### config.mk
export PLATFORM = asap7
export DESIGN_NAME = wb_writer_flat
export DESIGN_NICKNAME = d
export VERILOG_FILES = /design/src/rtl/wb_writer_pkg.sv /design/src/rtl/wb_writer_if.sv /design/src/rtl/wb_queue.sv /design/src/rtl/wb_writer.sv /design/src/flat_wrapper.sv
export SDC_FILE = /design/constraint.sdc
export NUM_CORES = 1
export LEC_CHECK = 0
export BUFFER_PORTS_ARGS = -buffer_cell BUFx2_ASAP7_75t_R
export CAP_MARGIN = 10
export CORE_MARGIN = 1
export CORE_UTILIZATION = 55
export CORNER = TC
export DETAILED_ROUTE_END_ITERATION = 8
export GPL_TIMING_DRIVEN = 1
export PLACE_DENSITY = 0.86
export SLEW_MARGIN = 5
export SYNTH_ARGS = -nofsm -noshare
export SYNTH_HDL_FRONTEND = slang
export SYNTH_HIERARCHICAL = 1
export SYNTH_MINIMUM_KEEP_SIZE = 0
export SYNTH_SLANG_ARGS = --single-unit
### constraint.sdc
# times in ps, capacitances in fF
create_clock -name clk -period 330 [get_ports clk]
set_clock_uncertainty 15 [all_clocks]
set_input_delay 16.5 -clock clk [delete_from_list [all_inputs] [get_ports clk]]
set_output_delay 16.5 -clock clk [all_outputs]
set_load 2 [all_outputs]
### src/rtl/wb_writer_pkg.sv
// Shared types for the write-back sequencer: widths, FSM state encoding and queue entry.
package wb_writer_pkg;

    localparam int XLEN       = 32;
    localparam int REG_ADDR_W = 5;

    typedef enum logic [1:0] {
        IDLE  = 2'd0,
        ISSUE = 2'd1,
        HOLD  = 2'd2
    } wb_state_e;

    typedef struct packed {
        logic [REG_ADDR_W-1:0] addr;
        logic [XLEN-1:0]       data;
    } wb_entry_t;

endpackage

### src/rtl/wb_writer_if.sv
// Bus bundle between MEM/WB, the write-back sequencer, the register-file write port and decode.
interface wb_writer_if import wb_writer_pkg::*; #(
    parameter int DEPTH = 2
) ();
    localparam int CW = $clog2(DEPTH) + 1;

    // MEM/WB handshake: a result transfers at a rising edge where wb_valid && wb_ready.
    logic                  tick_tock;
    logic                  wb_valid;
    logic [REG_ADDR_W-1:0] wb_rd_addr;
    logic [XLEN-1:0]       wb_data;
    logic                  wb_ready;
    logic                  regwrite;
    logic [REG_ADDR_W-1:0] writereg_addr;
    logic [XLEN-1:0]       writedata;
    logic [CW-1:0]         pending;
    logic [REG_ADDR_W-1:0] rs1_addr;
    logic [REG_ADDR_W-1:0] rs2_addr;
    logic                  rs1_fwd_hit;
    logic                  rs2_fwd_hit;
    logic [XLEN-1:0]       rs1_fwd_data;
    logic [XLEN-1:0]       rs2_fwd_data;

    modport slave (
        input  tick_tock, wb_valid, wb_rd_addr, wb_data, rs1_addr, rs2_addr,
        output wb_ready, regwrite, writereg_addr, writedata, pending,
        output rs1_fwd_hit, rs2_fwd_hit, rs1_fwd_data, rs2_fwd_data
    );

    modport master (
        output tick_tock, wb_valid, wb_rd_addr, wb_data, rs1_addr, rs2_addr,
        input  wb_ready, regwrite, writereg_addr, writedata, pending,
        input  rs1_fwd_hit, rs2_fwd_hit, rs1_fwd_data, rs2_fwd_data
    );

endinterface

### src/rtl/wb_queue.sv
// In-order circular queue of pending register writes; exposes every slot for bypass matching.
module wb_queue import wb_writer_pkg::*; #(
    parameter  int DEPTH = 2,
    localparam int PW    = $clog2(DEPTH),
    localparam int CW    = PW + 1
) (
    input  logic          clk,
    input  logic          rst,
    input  logic          i_push,
    input  logic          i_pop,
    input  wb_entry_t     i_entry,
    output logic          o_full,
    output logic          o_empty,
    output logic [CW-1:0] o_count,
    output logic [PW-1:0] o_head,
    output wb_entry_t     o_entries [DEPTH]
);

    wb_entry_t     r_mem [DEPTH];
    logic [PW-1:0] r_head;
    logic [PW-1:0] r_tail;
    logic [CW-1:0] r_count;

    // Caller only pushes when not full and only pops when not empty.
    always_ff @(posedge clk) begin
        if (rst) begin
            r_head  <= '0;
            r_tail  <= '0;
            r_count <= '0;
        end else begin
            if (i_push) begin
                r_mem[r_tail] <= i_entry;
                r_tail        <= r_tail + PW'(1);
            end
            if (i_pop) begin
                r_head <= r_head + PW'(1);
            end
            case ({i_push, i_pop})
                2'b10:   r_count <= r_count + CW'(1);
                2'b01:   r_count <= r_count - CW'(1);
                default: r_count <= r_count;
            endcase
        end
    end

    assign o_full    = (r_count == CW'(DEPTH));
    assign o_empty   = (r_count == '0);
    assign o_count   = r_count;
    assign o_head    = r_head;
    assign o_entries = r_mem;

endmodule

### src/rtl/wb_writer.sv
// Write-back sequencer: queues retired results and issues them on the write phase of tick_tock.
// Optional decode bypass of queued values is built when WB_BYPASS_EN is defined.
module wb_writer import wb_writer_pkg::*; #(
    parameter int DEPTH = 2
) (
    input  logic      clk,
    input  logic      rst,
    wb_writer_if.slave bus,
    output wb_state_e o_dbg_state
);

    localparam int PW = $clog2(DEPTH);
    localparam int CW = PW + 1;

    logic                  w_full;
    logic                  w_empty;
    logic [CW-1:0]         w_count;
    logic [PW-1:0]         w_head;
    wb_entry_t             w_entries [DEPTH];
    wb_entry_t             w_in;
    wb_entry_t             w_next_entry;
    logic [PW-1:0]         w_sel_idx;
    logic                  w_push;
    logic                  w_pop;
    logic                  w_remaining;
    logic                  w_next_nonempty;
    logic                  w_rs1_hit;
    logic                  w_rs2_hit;
    logic [XLEN-1:0]       w_rs1_data;
    logic [XLEN-1:0]       w_rs2_data;

    wb_state_e             r_state;
    logic                  r_regwrite;
    logic [REG_ADDR_W-1:0] r_addr;
    logic [XLEN-1:0]       r_data;

    // Writes to x0 are accepted on the handshake but never stored.
    assign w_push = bus.wb_valid && !w_full && (bus.wb_rd_addr != '0);
    assign w_pop  = (r_state == HOLD);

    wb_queue #(.DEPTH(DEPTH)) u_queue (
        .clk       (clk),
        .rst       (rst),
        .i_push    (w_push),
        .i_pop     (w_pop),
        .i_entry   (w_in),
        .o_full    (w_full),
        .o_empty   (w_empty),
        .o_count   (w_count),
        .o_head    (w_head),
        .o_entries (w_entries)
    );

    // Entry that will sit at the head after this edge, including a same-edge enqueue.
    always_comb begin
        w_in.addr       = bus.wb_rd_addr;
        w_in.data       = bus.wb_data;
        w_remaining     = w_pop ? (w_count >= CW'(2)) : !w_empty;
        w_sel_idx       = w_pop ? (w_head + PW'(1)) : w_head;
        w_next_entry    = w_remaining ? w_entries[w_sel_idx] : w_in;
        w_next_nonempty = w_remaining || w_push;
    end

    always_ff @(posedge clk) begin
        if (rst) begin
            r_state    <= IDLE;
            r_regwrite <= 1'b0;
            r_addr     <= '0;
            r_data     <= '0;
        end else begin
            case (r_state)
                IDLE, HOLD: begin
                    if (w_next_nonempty && bus.tick_tock) begin
                        r_state    <= ISSUE;
                        r_regwrite <= 1'b1;
                        r_addr     <= w_next_entry.addr;
                        r_data     <= w_next_entry.data;
                    end else begin
                        r_state    <= IDLE;
                        r_regwrite <= 1'b0;
                    end
                end
                ISSUE: begin
                    r_state    <= HOLD;
                    r_regwrite <= 1'b0;
                end
                default: begin
                    r_state    <= IDLE;
                    r_regwrite <= 1'b0;
                end
            endcase
        end
    end

`ifdef WB_BYPASS_EN
    logic [PW-1:0] w_idx;

    // Walk oldest to youngest so the youngest match wins.
    always_comb begin
        w_rs1_hit  = 1'b0;
        w_rs2_hit  = 1'b0;
        w_rs1_data = '0;
        w_rs2_data = '0;
        w_idx      = '0;
        for (int i = 0; i < DEPTH; i++) begin
            w_idx = w_head + PW'(i);
            if (CW'(i) < w_count) begin
                if ((bus.rs1_addr != '0) && (w_entries[w_idx].addr == bus.rs1_addr)) begin
                    w_rs1_hit  = 1'b1;
                    w_rs1_data = w_entries[w_idx].data;
                end
                if ((bus.rs2_addr != '0) && (w_entries[w_idx].addr == bus.rs2_addr)) begin
                    w_rs2_hit  = 1'b1;
                    w_rs2_data = w_entries[w_idx].data;
                end
            end
        end
    end
`else
    logic w_unused_rs;
    assign w_unused_rs = ^{bus.rs1_addr, bus.rs2_addr};
    assign w_rs1_hit   = 1'b0;
    assign w_rs2_hit   = 1'b0;
    assign w_rs1_data  = '0;
    assign w_rs2_data  = '0;
`endif

    assign bus.wb_ready      = !w_full;
    assign bus.pending       = w_count;
    assign bus.regwrite      = r_regwrite;
    assign bus.writereg_addr = r_addr;
    assign bus.writedata     = r_data;
    assign bus.rs1_fwd_hit   = w_rs1_hit;
    assign bus.rs2_fwd_hit   = w_rs2_hit;
    assign bus.rs1_fwd_data  = w_rs1_data;
    assign bus.rs2_fwd_data  = w_rs2_data;
    assign o_dbg_state       = r_state;

endmodule

### src/flat_wrapper.sv
// flat-port wrapper written by rule: the top's interface ports become plain ports
module wb_writer_flat import wb_writer_pkg::*;
#(
    parameter int DEPTH = 2
)
  (clk, rst, o_dbg_state, bus_tick_tock, bus_wb_valid, bus_wb_rd_addr, bus_wb_data, bus_rs1_addr, bus_rs2_addr, bus_wb_ready, bus_regwrite, bus_writereg_addr, bus_writedata, bus_pending, bus_rs1_fwd_hit, bus_rs2_fwd_hit, bus_rs1_fwd_data, bus_rs2_fwd_data);
  wb_writer_if #(.DEPTH(DEPTH)) bus_i ();
  input  logic clk;
  input  logic rst;
  output wb_state_e o_dbg_state;
  input wire logic [$bits(bus_i.tick_tock)-1:0] bus_tick_tock;
  input wire logic [$bits(bus_i.wb_valid)-1:0] bus_wb_valid;
  input wire logic [$bits(bus_i.wb_rd_addr)-1:0] bus_wb_rd_addr;
  input wire logic [$bits(bus_i.wb_data)-1:0] bus_wb_data;
  input wire logic [$bits(bus_i.rs1_addr)-1:0] bus_rs1_addr;
  input wire logic [$bits(bus_i.rs2_addr)-1:0] bus_rs2_addr;
  output wire logic [$bits(bus_i.wb_ready)-1:0] bus_wb_ready;
  output wire logic [$bits(bus_i.regwrite)-1:0] bus_regwrite;
  output wire logic [$bits(bus_i.writereg_addr)-1:0] bus_writereg_addr;
  output wire logic [$bits(bus_i.writedata)-1:0] bus_writedata;
  output wire logic [$bits(bus_i.pending)-1:0] bus_pending;
  output wire logic [$bits(bus_i.rs1_fwd_hit)-1:0] bus_rs1_fwd_hit;
  output wire logic [$bits(bus_i.rs2_fwd_hit)-1:0] bus_rs2_fwd_hit;
  output wire logic [$bits(bus_i.rs1_fwd_data)-1:0] bus_rs1_fwd_data;
  output wire logic [$bits(bus_i.rs2_fwd_data)-1:0] bus_rs2_fwd_data;
  assign bus_i.tick_tock = bus_tick_tock;
  assign bus_i.wb_valid = bus_wb_valid;
  assign bus_i.wb_rd_addr = bus_wb_rd_addr;
  assign bus_i.wb_data = bus_wb_data;
  assign bus_i.rs1_addr = bus_rs1_addr;
  assign bus_i.rs2_addr = bus_rs2_addr;
  assign bus_wb_ready = bus_i.wb_ready;
  assign bus_regwrite = bus_i.regwrite;
  assign bus_writereg_addr = bus_i.writereg_addr;
  assign bus_writedata = bus_i.writedata;
  assign bus_pending = bus_i.pending;
  assign bus_rs1_fwd_hit = bus_i.rs1_fwd_hit;
  assign bus_rs2_fwd_hit = bus_i.rs2_fwd_hit;
  assign bus_rs1_fwd_data = bus_i.rs1_fwd_data;
  assign bus_rs2_fwd_data = bus_i.rs2_fwd_data;
  wb_writer #(.DEPTH(DEPTH)) u_core (.clk(clk), .rst(rst), .bus(bus_i), .o_dbg_state(o_dbg_state));
endmodule
=== Yosys cells after proc, flatten, opt, wreduce, memory -nomap -nowiden ===
Index checks and enable logic that the tools add are counted.

* Register bits: 118
* Output and inout port bits: 109
* Logic and storage cells: 56

* Add/sub/neg operators: 4
* Order comparisons: 4
* Equal/unequal tests: 5
* Muxes and demuxes: 13
* Bitwise gates (word level): 4
* Reductions and logical operators: 15

{| class="wikitable"
|+ Operator list
! operator !! count
|-
| $mux 37 || 5
|-
| $bwmux 74 || 1
|-
| $demux 37 s1 || 1
|-
| $pmux 2 s2 || 2
|-
| $eq 2x2->1 const B || 3
|-
| $ge 2x2->1 const B || 3
|-
| $reduce_bool 5->1 || 1
|-
| $eq 2x1->1 const B || 2
|-
| $logic_and 1x1->1 || 4
|-
| $logic_not 2->1 || 2
|-
| $mux 1 || 4
|-
| $not 1->2 || 2
|-
| $reduce_and 2->1 || 2
|-
| $reduce_or 2->1 || 2
|-
| $add 1x1->1 const B || 2
|-
| $add 2x1->2 const B || 1
|-
| $logic_not 1->1 || 2
|-
| $lt 2x1->1 const B || 1
|-
| $not 1->1 || 2
|-
| $reduce_bool 2->1 || 1
|-
| $sub 2x1->2 const B || 1
|-
| $logic_or 1x1->1 || 1
|}

=== Longest topological paths before layout ===
Gate-level depths: netlist (run 1).

* Word-level depth: 8
* Depth in mapped cells: 9

=== Hierarchy ===
The synthesis (run 1) kept the hierarchy.

{| class="wikitable"
|+ Modules (own cells, without submodules)
! module !! instances !! cells each !! area an instance (µm²) !! seq. area each (µm²)
|-
| wb_queue || 1 || 339 || 44.615 || 22.745
|-
| wb_writer || 1 || 386 || 40.562 || 11.664
|}

=== Worst setup path after synthesis (run 1) ===
Ideal clock, no wire load.

* Kind: register -> register
* Start: register u_core.u_queue.r_count[1], in the netlist u_core/u_queue/o_count[1]
* End: register u_core.r_data[10], in the netlist u_core/bus.writedata[10]
* Setup time: 20.5 ps
* Arrival time: 277.6 ps
* Path slack: 16.9 ps
* Stages on the path, launching flop included: 10
* Cell sequence: DFFHQNx1 -> INVx1 -> AND2x2 -> INVx1 -> AND3x1 -> AO32x1 -> AND2x2 -> BUFx6f -> BUFx4f -> AO32x1

* Longest elaborated chain between the ends: 7
* Elaborated cells between the ends (all ways): 12
* Classes of those cells: order compare: 1; eq/ne: 1; mux: 2; reduce/logical: 8

{| class="wikitable"
|+ RTL lines
! what !! RTL line !! source
|-
| start: declaration || wb_queue.sv:22 || <nowiki>logic [CW-1:0] r_count;</nowiki>
|-
| start signal: assignment || wb_queue.sv:39 || <nowiki>2'b10: r_count <= r_count + CW'(1);</nowiki>
|-
| start signal: assignment || wb_queue.sv:40 || <nowiki>2'b01: r_count <= r_count - CW'(1);</nowiki>
|-
| start signal: assignment || wb_queue.sv:41 || <nowiki>default: r_count <= r_count;</nowiki>
|-
| $eq 2x2->1 || wb_queue.sv:46 || <nowiki>assign o_full = (r_count == CW'(DEPTH));</nowiki>
|-
| named net u_core.w_full || wb_writer.sv:15 || <nowiki>logic w_full;</nowiki>
|-
| $logic_not 1->1 || n/a ||
|-
| named net bus_wb_ready || flat_wrapper.sv:17 || <nowiki>output wire logic [$bits(bus_i.wb_ready)-1:0] bus_wb_ready;</nowiki>
|-
| $logic_and 1x1->1 (2 in a row) || wb_writer.sv:38 || <nowiki>assign w_push = bus.wb_valid && !w_full && (bus.wb_rd_addr != '0);</nowiki>
|-
| $logic_or 1x1->1 || wb_writer.sv:61 || <nowiki>w_next_nonempty = w_remaining || w_push;</nowiki>
|-
| $logic_and 1x1->1 || wb_writer.sv:73 || <nowiki>if (w_next_nonempty && bus.tick_tock) begin</nowiki>
|-
| $reduce_and 2->1 (no source line) || n/a ||
|-
| end signal: assignment || wb_writer.sv:77 || <nowiki>r_data <= w_next_entry.data;</nowiki>
|-
| end: declaration || wb_writer.sv:35 || <nowiki>logic [XLEN-1:0] r_data;</nowiki>
|}

The timed path passes the listed nets, and every way through them passes these cells.
A chain may end at the register's enable or synchronous reset.

=== Final worst setup path (run 1) ===
* Start: register u_core.u_queue.r_count[1], in the netlist u_core/u_queue/o_count[1]
* End: register u_core.u_queue.r_mem (netlist bit u_core/u_queue/o_entries[21])

* Longest elaborated chain between the ends: 5

{| class="wikitable"
|+ RTL lines
! what !! RTL line !! source
|-
| $eq 2x2->1 || wb_queue.sv:46 ||
|-
| named net u_core.w_full || wb_writer.sv:15 ||
|-
| $logic_not 1->1 || wb_writer.sv:38 ||
|-
| $logic_and 1x1->1 (2 in a row) || wb_writer.sv:38 ||
|-
| named net u_core.w_push || wb_writer.sv:23 || <nowiki>logic w_push;</nowiki>
|-
| $reduce_and 2->1 (no source line) || n/a ||
|-
| end signal: indexed assignment || wb_queue.sv:32 || <nowiki>r_mem[r_tail] <= i_entry;</nowiki>
|-
| end: declaration || wb_queue.sv:19 || <nowiki>wb_entry_t r_mem [DEPTH];</nowiki>
|}

The timed path passes the listed nets, and every way through them passes these cells.

==> impl_results.md, run 1 <==
* Status: finished, final reports clean
* Drt drc at 0
* Layout cell share with drive strength beyond 1 at a little over two fifths
* Final Critical Period at 320 ps
* Yosys top cell area share at 40.4%
* Die area at 209 sq um
* Maximum buffer depth of the clock tree at 2
* Clk slew on worst S/H paths at 13 ps
* Cell count after synthesis at 725
* Fin util at 71.6%
* Final #Nets at 1041
* R2R setup slack at 10 ps
* Power Density at 18000 nW/um^2
* #FFs+latches synth at 118
* H-tree depth at 4
* I/O pins at 160
* CP endpoint kind: register
* R2R Path Start: u_core/u_queue/o_count[1]$_SDFFE_PP0P_
* Routability cong. at a little over 0.5
* Diodes inserted at 0
* Vias in the first global route at 6620
* Clock latency on the worst-skew pair at about 83 ps
* Period utilisation layout at 97.0%
* Largest area contributor in the netlist: DFFHQNx1
* 1st-iter DRT viols at 119
* Most common cell in the netlist: INVx1
* Leakage at 92.8 nW
* Max Cap Viol at 0
* Worst-margin pin slew at between 150 and 200 ps
* Syn avg cell area at 0.117 sq um
* Final setup vio count at 0
* Synth warn at 34
* CTS Sinks at 118
* Dpl ws at 29.4 ps
* Cts repair resizes at 0
* Critical path type: register to register
* Final ANT Viol Nets at 0
* Via count at 6924
* Max FO, Critical Path at 46
* Die span in x at between 10 and 15 um
* Post-detailed-placement half-perimeter wirelength at roughly 1100 um
* Synthesized cell area at roughly 85 sq um
* Final Hold Vio Count at 0
* Setup ws final at 10.0 ps
* First-pass GRT wire length at 3010 um
* Max Slew Vio Count at 0
* Vias per cell at 6.34
* CTS tree: built
* HP Class: input pin to register
* Port-buffer cells at 83
* Filler cells at 717
* Post-Place Cells at 867
* Sequential share of the synthesized area at 40.4%
* Slew HR at 53.0%
* Worst Hold Launch: rst
* Gr usage total at 11.1%
* Worst IR Drop VDD at between 4 and 5 mV
* Area Overhead vs Synth at 26.2%
* Synth top area cells: DFFHQNx1 40%, AO21x1 8.0%, BUFx2 8.0%
* Hold Slack at 6.88 ps
* Core Region at 150 sq um
* Synth unique cells at 27
* Ys flop type: DFFHQNx1
* Required @ worst endpoint at 391 ps
* TritonCTS Buffers at 17
* Commonest cells post-synth: 121 x INVx1, 118 x DFFHQNx1, 93 x BUFx2
* Starting Density at 56.7%
* Post-route insts no fill at 1092
* WL final at 1910 um
* Routed WL per cell at between 1.5 and 2 um
* Reg2reg end: u_core/u_queue/o_entries[21]$_DFFE_PP_
* Largest net degree at the start of global routing at 47
* Hold endpoint: u_core/u_queue/o_count[1]$_SDFFE_PP0P_
* Worst Path Arrival at 381 ps
* Gr ovfl total at 0
* Die Y at 14.4 um
* Asr flop ratio synth at 0%
* Row Count at 45
* CP startpoint kind: register
* Drt first pass iters at 3
* CTS Root Buffer Type: BUFx4
* Hold Crit Depth at 6
* Highest clock rate at 3130 MHz
* Reg2reg path depth at 9
[where the power goes]
part / internal, mW / switching, mW / leakage (nW)
Sequential: 0.683 / 0.0903 / 26.9
Combinational: 0.391 / 0.313 / 58.9
Clock: 0.292 / 0.165 / 7.01
Total: 1.37 / 0.569 / 92.8
[timing repair]
item | CTS | global route
endpoints found under the setup margin | 0 | 17
hold buffers | 180 | 13
setup buffers | 0 | 1
hold endpoints to repair | 118 | 15
[sequential cells by signal (all words and copies together), names as in the netlist]
register / flops
u_core/u_queue/o_head: 1
u_core/u_queue/o_count: 2
u_core/u_queue/r_tail: 1
u_core/bus.writereg_addr: 5
u_core/u_queue/o_entries: 74
u_core/bus.regwrite: 1
u_core/bus.writedata: 32
u_core/o_dbg_state: 2
[through the flow]
step | power, mW | TNS (ps) | instance area, sq um
2_1_floorplan | 1.30 | 0 | 88.0
3_3_place_gp | 1.36 | 0 | 88.4
3_5_place_dp | 1.37 | 0 | 88.4
4_1_cts | 1.91 | 0 | 106
5_1_grt | 1.99 | -1.16 | 108
6_report | 1.93 | 0 | 108
[logic make-up (layout without fill, tap and decap cells)]
kind of cell | Yosys count | in the layout | share of synthesized area, %
buffers and inverters | 240 | 452 | 18.8
AOI/OAI and AO/OA | 191 | 191 | 22.3
other | 1 | 66 | 0.0514
xor gates and xnor gates | 4 | 4 | 0.753
and+or+nand+nor | 171 | 171 | 17.8
DFF | 118 | 118 | 40.4
[layout make-up]
type | instances | area, sq um | share of cell area (%)
Inverter | 124 | 5.51 | 5.13
Multi-Input combinational cell | 366 | 34.7 | 32.3
Tie cell | 66 | 2.89 | 2.68
Clock buffer | 31 | 5.00 | 4.65
Timing Repair Buffer | 297 | 22.4 | 20.8
Sequential cell | 118 | 34.4 | 32.0
Tap cell | 90 | 2.62 | 2.44
[critical path, cell delays in order (launching register included)]
cell and delay, ps:
DFFHQNx1 58, INVx1 17, AND2x2 24, INVx1 14
AND3x1 37, AND3x4 33, BUFx10 33, NOR2x1 19
AO21x1 25, BUFx2 20
[cell usage in the layout, fill, tap and decap left out]
cell type | Yosys | final
INVx4 | 1 | 1
BUFx4f | 2 | 8
BUFx6f | 1 | 5
AO21x2 | 33 | 33
OR4x1 | 1 | 1
OR3x1 | 40 | 40
OAI21x1 | 2 | 2
BUFx3 | 11 | 15
AND3x2 | 1 | 1
INVx2 | 1 | 1
OR5x1 | 1 | 1
BUFx2 | 93 | 280
NAND2x1 | 1 | 1
XNOR2x2 | 4 | 4
BUFx4 | 0 | 1
AO32x1 | 38 | 38
INVx1 | 121 | 121
INVx3 | 1 | 1
NOR2x1 | 74 | 74
TIELOx1 | 1 | 66
BUFx10 | 0 | 19
OA21x2 | 39 | 39
DFFHQNx1 | 118 | 118
AO21x1 | 78 | 78
AND2x2 | 9 | 9
AND3x1 | 43 | 43
AND3x4 | 1 | 1
AOI21x1 | 1 | 1
[how the worst max path moves through the flow]
| stage | start | to | slack, ps | depth (start not counted) |
|---|---|---|---|---|
| 2_1_floorplan | u_core/u_queue/o_count[1]$_SDFFE_PP0P_ | u_core/bus.writedata[10]$_SDFFE_PP0P_ | 17 | 9 |
| 3_3_place_gp | u_core/u_queue/o_count[1]$_SDFFE_PP0P_ | u_core/u_queue/o_entries[47]$_DFFE_PP_ | 32 | 7 |
| 3_5_place_dp | u_core/u_queue/o_count[1]$_SDFFE_PP0P_ | u_core/u_queue/o_entries[50]$_DFFE_PP_ | 29 | 7 |
| 4_1_cts | u_core/u_queue/o_count[1]$_SDFFE_PP0P_ | u_core/u_queue/o_entries[40]$_DFFE_PP_ | 12 | 9 |
| 5_1_grt | u_core/u_queue/o_count[1]$_SDFFE_PP0P_ | u_core/u_queue/o_entries[21]$_DFFE_PP_ | -1 | 9 |
| 6_report | u_core/u_queue/o_count[1]$_SDFFE_PP0P_ | u_core/u_queue/o_entries[21]$_DFFE_PP_ | 10 | 9 |
[routing by layer]
metal / track usage, % / routed length, um / share of wire [%]
M2: 23.5 / 657 / 34
M3: 22.8 / 938 / 49
M4: 4.17 / 237 / 12
M5: 3.77 / 80 / 4.2
M6: 0 / 0 / 0
M7: 0 / 0 / 0
No activity file was read; power rests on OpenSTA's default activity.
==> run 2: changes to the inputs <==
--- a/config.mk
+++ b/config.mk
@@ -16,6 +16,4 @@
 export SLEW_MARGIN = 5
 export SYNTH_ARGS = -nofsm -noshare
 export SYNTH_HDL_FRONTEND = slang
-export SYNTH_HIERARCHICAL = 1
-export SYNTH_MINIMUM_KEEP_SIZE = 0
 export SYNTH_SLANG_ARGS = --single-unit
==> run 2 against run 1 <==
Sequential power decreased by 0.8%. Hold slack got worse by 5.4 ps. Worst setup slack improved by 0.83 ps. Routed wire length decreased by 3.2%. Non-clock buffer count decreased by 13. Largest cell class unchanged. Combinational power decreased by 8.7%. Design area decreased by 0.71%. Via count decreased by 6.2%. Clock-buffer cell count decreased by 2. Synthesized cell count decreased by 12%. Fmax increased by 0.26%. Clock power decreased by 2%.
==> impl_results.md, run 2 <==
* CP startpoint kind: register
* Vias in the first global route at 6450 (-2.6%)
* Port-buffer cells at 83 (unchanged)
* Via count at 6495 (-6.2%)
* Synth warn at 1 (-97%)
* Gr ovfl total at 0 (unchanged)
* Synthesized cell area at 85.1 sq um (about the same)
* Commonest non-fill, non-tap cells in the layout: 273 x BUFx2, 118 x DFFHQNx1, 114 x NAND2x1
* Commonest cells post-synth: 118 x DFFHQNx1, 114 x NAND2x1, 112 x OA21x2
* Filler cells at 658 (-8.2%)
* Final ANT Viol Nets at 0 (unchanged)
* RSZ-0062 raised after global routing: no
* Area Overhead vs Synth at 25.4%
* Clk slew on worst S/H paths at 14 ps (about the same)
* Final Hold Vio Count at 0 (unchanged)
* Starting Density at 56.7% (about the same)
* Worst-margin pin slew at 108 ps (-42.8 ps)
* Synth unique cells at 23 (-15%)
* Die Y at 14.4 um (about the same)
* Pwr Total at 1.86 mW (-4.0%)
* Die area at 209 sq um (about the same)
* Largest register FFs at 74 (unchanged)
* Worst Path Arrival at 371 ps (-11 ps)
* Ys flop type: DFFHQNx1
* Layout cell share with drive strength beyond 1 at 52.7% (+11 points)
* Die span in x at 14.4 um (about the same)
* Most common cell in the netlist: DFFHQNx1
* Synth top area cells: DFFHQNx1 40%, OA21x2 13%, NAND2x1 12%
* 1st-iter DRT viols at 146 (+23%)
* Largest area contributor in the netlist: DFFHQNx1
* Leakage at 88.6 nW (-4.5%)
* Max Slew Vio Count at 0 (unchanged)
* I/O pins at 160 (unchanged)
* Crit-path max cell delay at 67 ps (+9 ps)
* Drt first pass iters at 4 (+1)
* Commonest non-fill, non-tap cell in the layout: BUFx2
* HP Class: input pin to register
* H-tree depth at 4 (unchanged)
* Drt drc at 0 (unchanged)
* Required @ worst endpoint at 382 ps (-10 ps)
* Final setup vio count at 0 (unchanged)
* TNS Setup at 0 ps (unchanged)
* WL final at 1850 um (-3.2%)
* Core Region at 150 sq um (unchanged)
* Sequential share of the synthesized area at 40.4% (about the same)
* Vias per cell at 6.53 (+2.9%)
* Routability cong. at 0.520 (+1.1%)
* Max Cap Viol at 0 (unchanged)
* Fin util at 71.1% (-0.50 points)
* CP delay by family, top: compound AO/OA/AOI/OAI gates
* Gr usage total at 10.7% (-0.46 points)
* Status: finished, final reports clean
* Clock latency on the worst-skew pair at 82 ps (about the same)
* Syn avg cell area at 0.133 sq um (+13%)
* Power Density at 17400 nW/um^2 (-3.4%)
* CTS Root Buffer Type: BUFx4
* Max FO, Critical Path at 48 (+4.3%)
* Asr flop ratio synth at 0% (unchanged)
* Critical path type: register to register
* Yosys top cell area share at 40.4% (about the same)
* Largest net degree at the start of global routing at 77 (+64%)
* Period utilisation layout at 96.7% (-0.25 points)
* Maximum buffer depth of the clock tree at 2 (unchanged)
* Slew HR at 66.4% (+13 points)
* Highest clock rate at 3130 MHz (+0.26%)
* CTS tree: built
* CTS Sinks at 118 (unchanged)
* Post-detailed-placement half-perimeter wirelength at 1010 um (-4.7%)
* TritonCTS Buffers at 17 (unchanged)
* Cell count after synthesis at 641 (-12%)
* Worst path cell trace: INVx3, AO221x2, OR3x1, BUFx10, NAND2x1, OA21x2, BUFx2
* CP endpoint kind: register
* Diodes inserted at 0 (unchanged)
* #FFs+latches synth at 118 (unchanged)
* Worst IR Drop VDD at 5.00 mV (+3.7%)
* Row Count at 45 (unchanged)
* Routed WL per cell at 1.86 um (+6.2%)
* First-pass GRT wire length at 2950 um (-2.3%)
* Critical Path Slowest Stage Cell: DFFHQNx1
* Buf/Inv on CP at 3 (-1)
* Final #Nets at 945 (-9.2%)
* Final Critical Period at 319 ps (-0.827 ps)
run 2: per-stage QoR:
stage / instances / hold slack (ps) / area (sq um) / setup WS [ps]
global route: 995 / -0.757 / 107 / 7.64
floorplan: 706 / -1.12 / 88.0 / 43.3
detailed placement: 777 / 26.2 / 88.1 / 20.7
global placement: 777 / 25.1 / 88.1 / 27.6
finish: 995 / 1.50 / 107 / 10.8
CTS: 970 / -51.0 / 105 / 8.62
run 2: metal layers:
| layer | up-vias | global-route usage (%) | wire [um] |
|---|---|---|---|
| M6 | 0 | 0 | 0 |
| M2 | 3393 | 22.2 | 624 |
| M1 | 2523 | - | - |
| M4 | 97 | 3.55 | 198 |
| M5 | 0 | 3.75 | 80 |
| M3 | 482 | 22.4 | 948 |
| M7 | - | 0 | 0 |
run 2: path summary, 6_finish.rpt:
kind                                     startpoint                                endpoint  slack, ps  cells past startpoint
max          u_core.u_queue.o_count[1]$_SDFFE_PP0P_  u_core.u_queue.o_entries[52]$_DFFE_PP_         11                      7
max reg2reg  u_core.u_queue.o_count[1]$_SDFFE_PP0P_  u_core.u_queue.o_entries[52]$_DFFE_PP_         11                      7
min reg2reg        u_core.o_dbg_state[1]$_SDFF_PP0_        u_core.o_dbg_state[1]$_SDFF_PP0_         49                      1
min                                   bus_tick_tock        u_core.o_dbg_state[0]$_SDFF_PP0_          2                      5
run 2: logic make-up after synthesis:
group           share of synthesized area, %
xor+xnor                               0.753
simple gates                            13.3
flops                                   40.4
compound gates                          30.8
other cells                           0.0514
buf+inv                                 14.6
run 2: repair_timing:
item	4_1_cts	5_1_grt
endpoints found under the setup margin	0	7
endpoints found under the hold margin	113	17
setup buffers	0	2
hold buffers	163	23
gates resized for setup	0	3
run 2: power by group:
part           total, mW  internal [mW]  switching, mW
clock              0.446          0.282          0.164
combinational      0.643          0.365          0.277
sequential         0.767          0.664          0.103
total               1.86           1.31          0.545
run 2: final cells by class:
class                           instances  area, sq um  area share, %
Tap cell                               90         2.62           2.46
Timing Repair Buffer                  284         21.7           20.3
Inverter                               46         2.08           1.95
Multi-Input combinational cell        361         38.2           35.8
Clock buffer                           29         4.77           4.47
Sequential cell                       118         34.4           32.2
Clock inverter                          1       0.0729         0.0683
Tie cell                               66         2.89           2.70
run 2: worst register-to-register path, delay by kind of cell, from the launching register on:
kind | cells | stage delay [ps]
compound gates | 2 | 72
buf+inv | 3 | 69
flops | 1 | 67
simple gates | 2 | 82
==> run 3: changes to the inputs <==
--- a/config.mk
+++ b/config.mk
@@ -13,7 +13,7 @@
 export DETAILED_ROUTE_END_ITERATION = 8
 export GPL_TIMING_DRIVEN = 1
 export PLACE_DENSITY = 0.86
-export SLEW_MARGIN = 5
+export RECOVER_POWER = 100
 export SYNTH_ARGS = -nofsm -noshare
 export SYNTH_HDL_FRONTEND = slang
 export SYNTH_SLANG_ARGS = --single-unit
==> run 3 against run 2 <==
Routed wire length is 0.16% lower. Fmax is 1.1% higher. Clock-buffer cell count stayed put. First-iteration DRC count stayed put. Flip-flop and latch count stayed put. Clock power hardly changed. Via count is 0.23% lower. Critical path type unchanged. Critical endpoint is now u_core.u_queue.o_entries[18]$_DFFE_PP_.
==> impl_results.md, run 3 (synthesis results as in run 2) <==
* 1st-iter DRT viols at 146 (unchanged)
* TNS Setup at 0 ps (unchanged)
* Layout cell share with drive strength beyond 1 at 52.6% (-0.11 points)
* Buf/Inv on CP at 3 (unchanged)
* R2R Path Start: u_core.u_queue.o_count[1]$_SDFFE_PP0P_
* Commonest non-fill, non-tap cell in the layout: BUFx2
* Die Y at 14.4 um (unchanged)
* Critical Path Sink: u_core.u_queue.o_entries[18]$_DFFE_PP_
* Commonest non-fill, non-tap cells in the layout: 276 x BUFx2, 118 x DFFHQNx1, 114 x NAND2x1
* Die span in x at 14.4 um (unchanged)
* CP startpoint kind: register
* Die area at 209 sq um (unchanged)
* Hold Slack at 1.57 ps (+0.0667 ps)
* Gr usage total at 10.7% (unchanged)
* Final Critical Period at 316 ps (-3.60 ps)
* CP startpoint: u_core.u_queue.o_count[1]$_SDFFE_PP0P_
* R2R setup slack at 14 ps (+4 ps)
* Via count at 6480 (-0.23%)
* Worst Path Arrival at 368 ps (-3 ps)
* HP Class: input pin to register
* Area Overhead vs Synth at 25.3% (about the same)
* Final ANT Viol Nets at 0 (unchanged)
* Worst-margin pin slew at 106 ps (-1.41 ps)
* Final #Nets at 945 (unchanged)
* Drt first pass iters at 4 (unchanged)
* H-tree depth at 4 (unchanged)
* Starting Density at 56.7% (unchanged)
* Row Count at 45 (unchanged)
* CTS tree: built
* Worst IR Drop VDD at 4.99 mV (about the same)
* Clk slew on worst S/H paths at 14 ps (about the same)
* Max FO, Critical Path at 38 (-21%)
* Core Region at 150 sq um (unchanged)
* Power Density at 17400 nW/um^2 (about the same)
* Largest net degree at the start of global routing at 77 (unchanged)
* Post-detailed-placement half-perimeter wirelength at 1010 um (unchanged)
* Maximum buffer depth of the clock tree at 2 (unchanged)
* I/O pins at 160 (unchanged)
* RSZ-0062 raised after global routing: no
* Final instance area at 107 sq um (about the same)
* Final setup vio count at 0 (unchanged)
* Critical Path Slowest Stage Cell: DFFHQNx1
* Routability cong. at 0.520 (unchanged)
* Period utilisation layout at 95.6% (-1.1 points)
* Hold Crit Depth at 5 (unchanged)
* Reg2reg path depth at 7 (unchanged)
* CP delay by family, top: compound AO/OA/AOI/OAI gates
* Final Hold Vio Count at 0 (unchanged)
* Diodes inserted at 0 (unchanged)
* First-pass GRT wire length at 2950 um (unchanged)
* Reg2reg end: u_core.u_queue.o_entries[18]$_DFFE_PP_
* TritonCTS Buffers at 17 (unchanged)
* CTS Root Buffer Type: BUFx4
* Vias per cell at 6.51 (-0.23%)
* Gr ovfl total at 0 (unchanged)
* WL final at 1850 um (-0.16%)
* CP Depth at 7 (unchanged)
* Placed cell area at 88.1 sq um (unchanged)
* Clock latency on the worst-skew pair at 81 ps (about the same)
* Slew HR at 66.8% (+0.44 points)
* Highest clock rate at 3170 MHz (+1.1%)
* Routed WL per cell at 1.86 um (-0.16%)
* Status: finished, final reports clean
* Required @ worst endpoint at 383 ps (about the same)
* Crit-path max cell delay at 67 ps (about the same)
* Leakage at 88.4 nW (-0.20%)
* CP endpoint kind: register
* Worst path cell trace: INVx3, AO221x2, OR3x1, BUFx6f, NAND2x1, OA21x2, BUFx2
* Largest register FFs at 74 (unchanged)
* Port-buffer cells at 83 (unchanged)
* CTS Sinks at 118 (unchanged)
* Vias in the first global route at 6450 (unchanged)
* Max Slew Vio Count at 0 (unchanged)
* Drt drc at 0 (unchanged)
* Critical path type: register to register
* Max Cap Viol at 0 (unchanged)
run 3: cell types whose count changed in the layout (fill, tap and decap cells not counted):
cell	previous run	this run
BUFx2	273	276
BUFx3	8	5
INVx1	43	44
INVx2	1	0
run 3: repair_timing:
action                                 CTS  global route
setup endpoints to repair                0             7
gates resized for setup                  0             3
setup buffers                            0             2
hold buffers                           163            23
endpoints found under the hold margin  113            17
run 3: per-stage QoR:
stage / setup WS, ps / util, % / std cells / total power [mW]
floorplan: 43.3 / - / 706 / 1.26
global placement: 27.6 / 58.7 / 777 / 1.30
detailed placement: 20.7 / 58.7 / 777 / 1.32
CTS: 8.62 / 69.8 / 970 / 1.83
global route: 7.64 / 71.0 / 995 / 1.90
finish: 14.4 / 71.0 / 995 / 1.85
run 3: final cells by class:
cell class | count | area [sq um]
Clock buffer | 29 | 4.77
Multi-Input combinational cell | 361 | 38.2
Tie cell | 66 | 2.89
Tap cell | 90 | 2.62
Sequential cell | 118 | 34.4
Inverter | 46 | 2.07
Clock inverter | 1 | 0.0729
Fill cell | 660 | 43.5
Timing Repair Buffer | 284 | 21.6
run 3: per-layer routing:
layer / vias to the layer above / track usage, % / share of wire (%) / wire [um]
M1: 2523 / - / - / -
M2: 3388 / 22.2 / 34 / 625
M3: 475 / 22.4 / 51 / 945
M4: 94 / 3.55 / 11 / 198
M5: 0 / 3.75 / 4.3 / 80
M6: 0 / 0 / 0 / 0
M7: - / 0 / 0 / 0
run 3: report_power, final:
| part | internal [mW] | switching, mW |
|---|---|---|
| Clock | 0.282 | 0.164 |
| Combinational | 0.365 | 0.277 |
| Sequential | 0.664 | 0.103 |
run 3: worst min path at each step:
stage,from,to,slack [ps]
floorplan,rst,u_core.bus.regwrite$_SDFF_PP0_,-1
global placement,rst,u_core.o_dbg_state[0]$_SDFF_PP0_,25
detailed placement,rst,u_core.bus.regwrite$_SDFF_PP0_,26
CTS,bus_wb_rd_addr[1],u_core.u_queue.o_entries[33]$_DFFE_PP_,-51
global route,bus_wb_rd_addr[1],u_core.u_queue.o_entries[70]$_DFFE_PP_,-0.8
finish,bus_tick_tock,u_core.o_dbg_state[0]$_SDFF_PP0_,2
run 3: worst register-to-register path, stage by stage (launching register included):
cell      delay [ps]
DFFHQNx1          67
INVx3             14
AO221x2           47
OR3x1             41
BUFx6f            35
NAND2x1           40
OA21x2            24
BUFx2             18
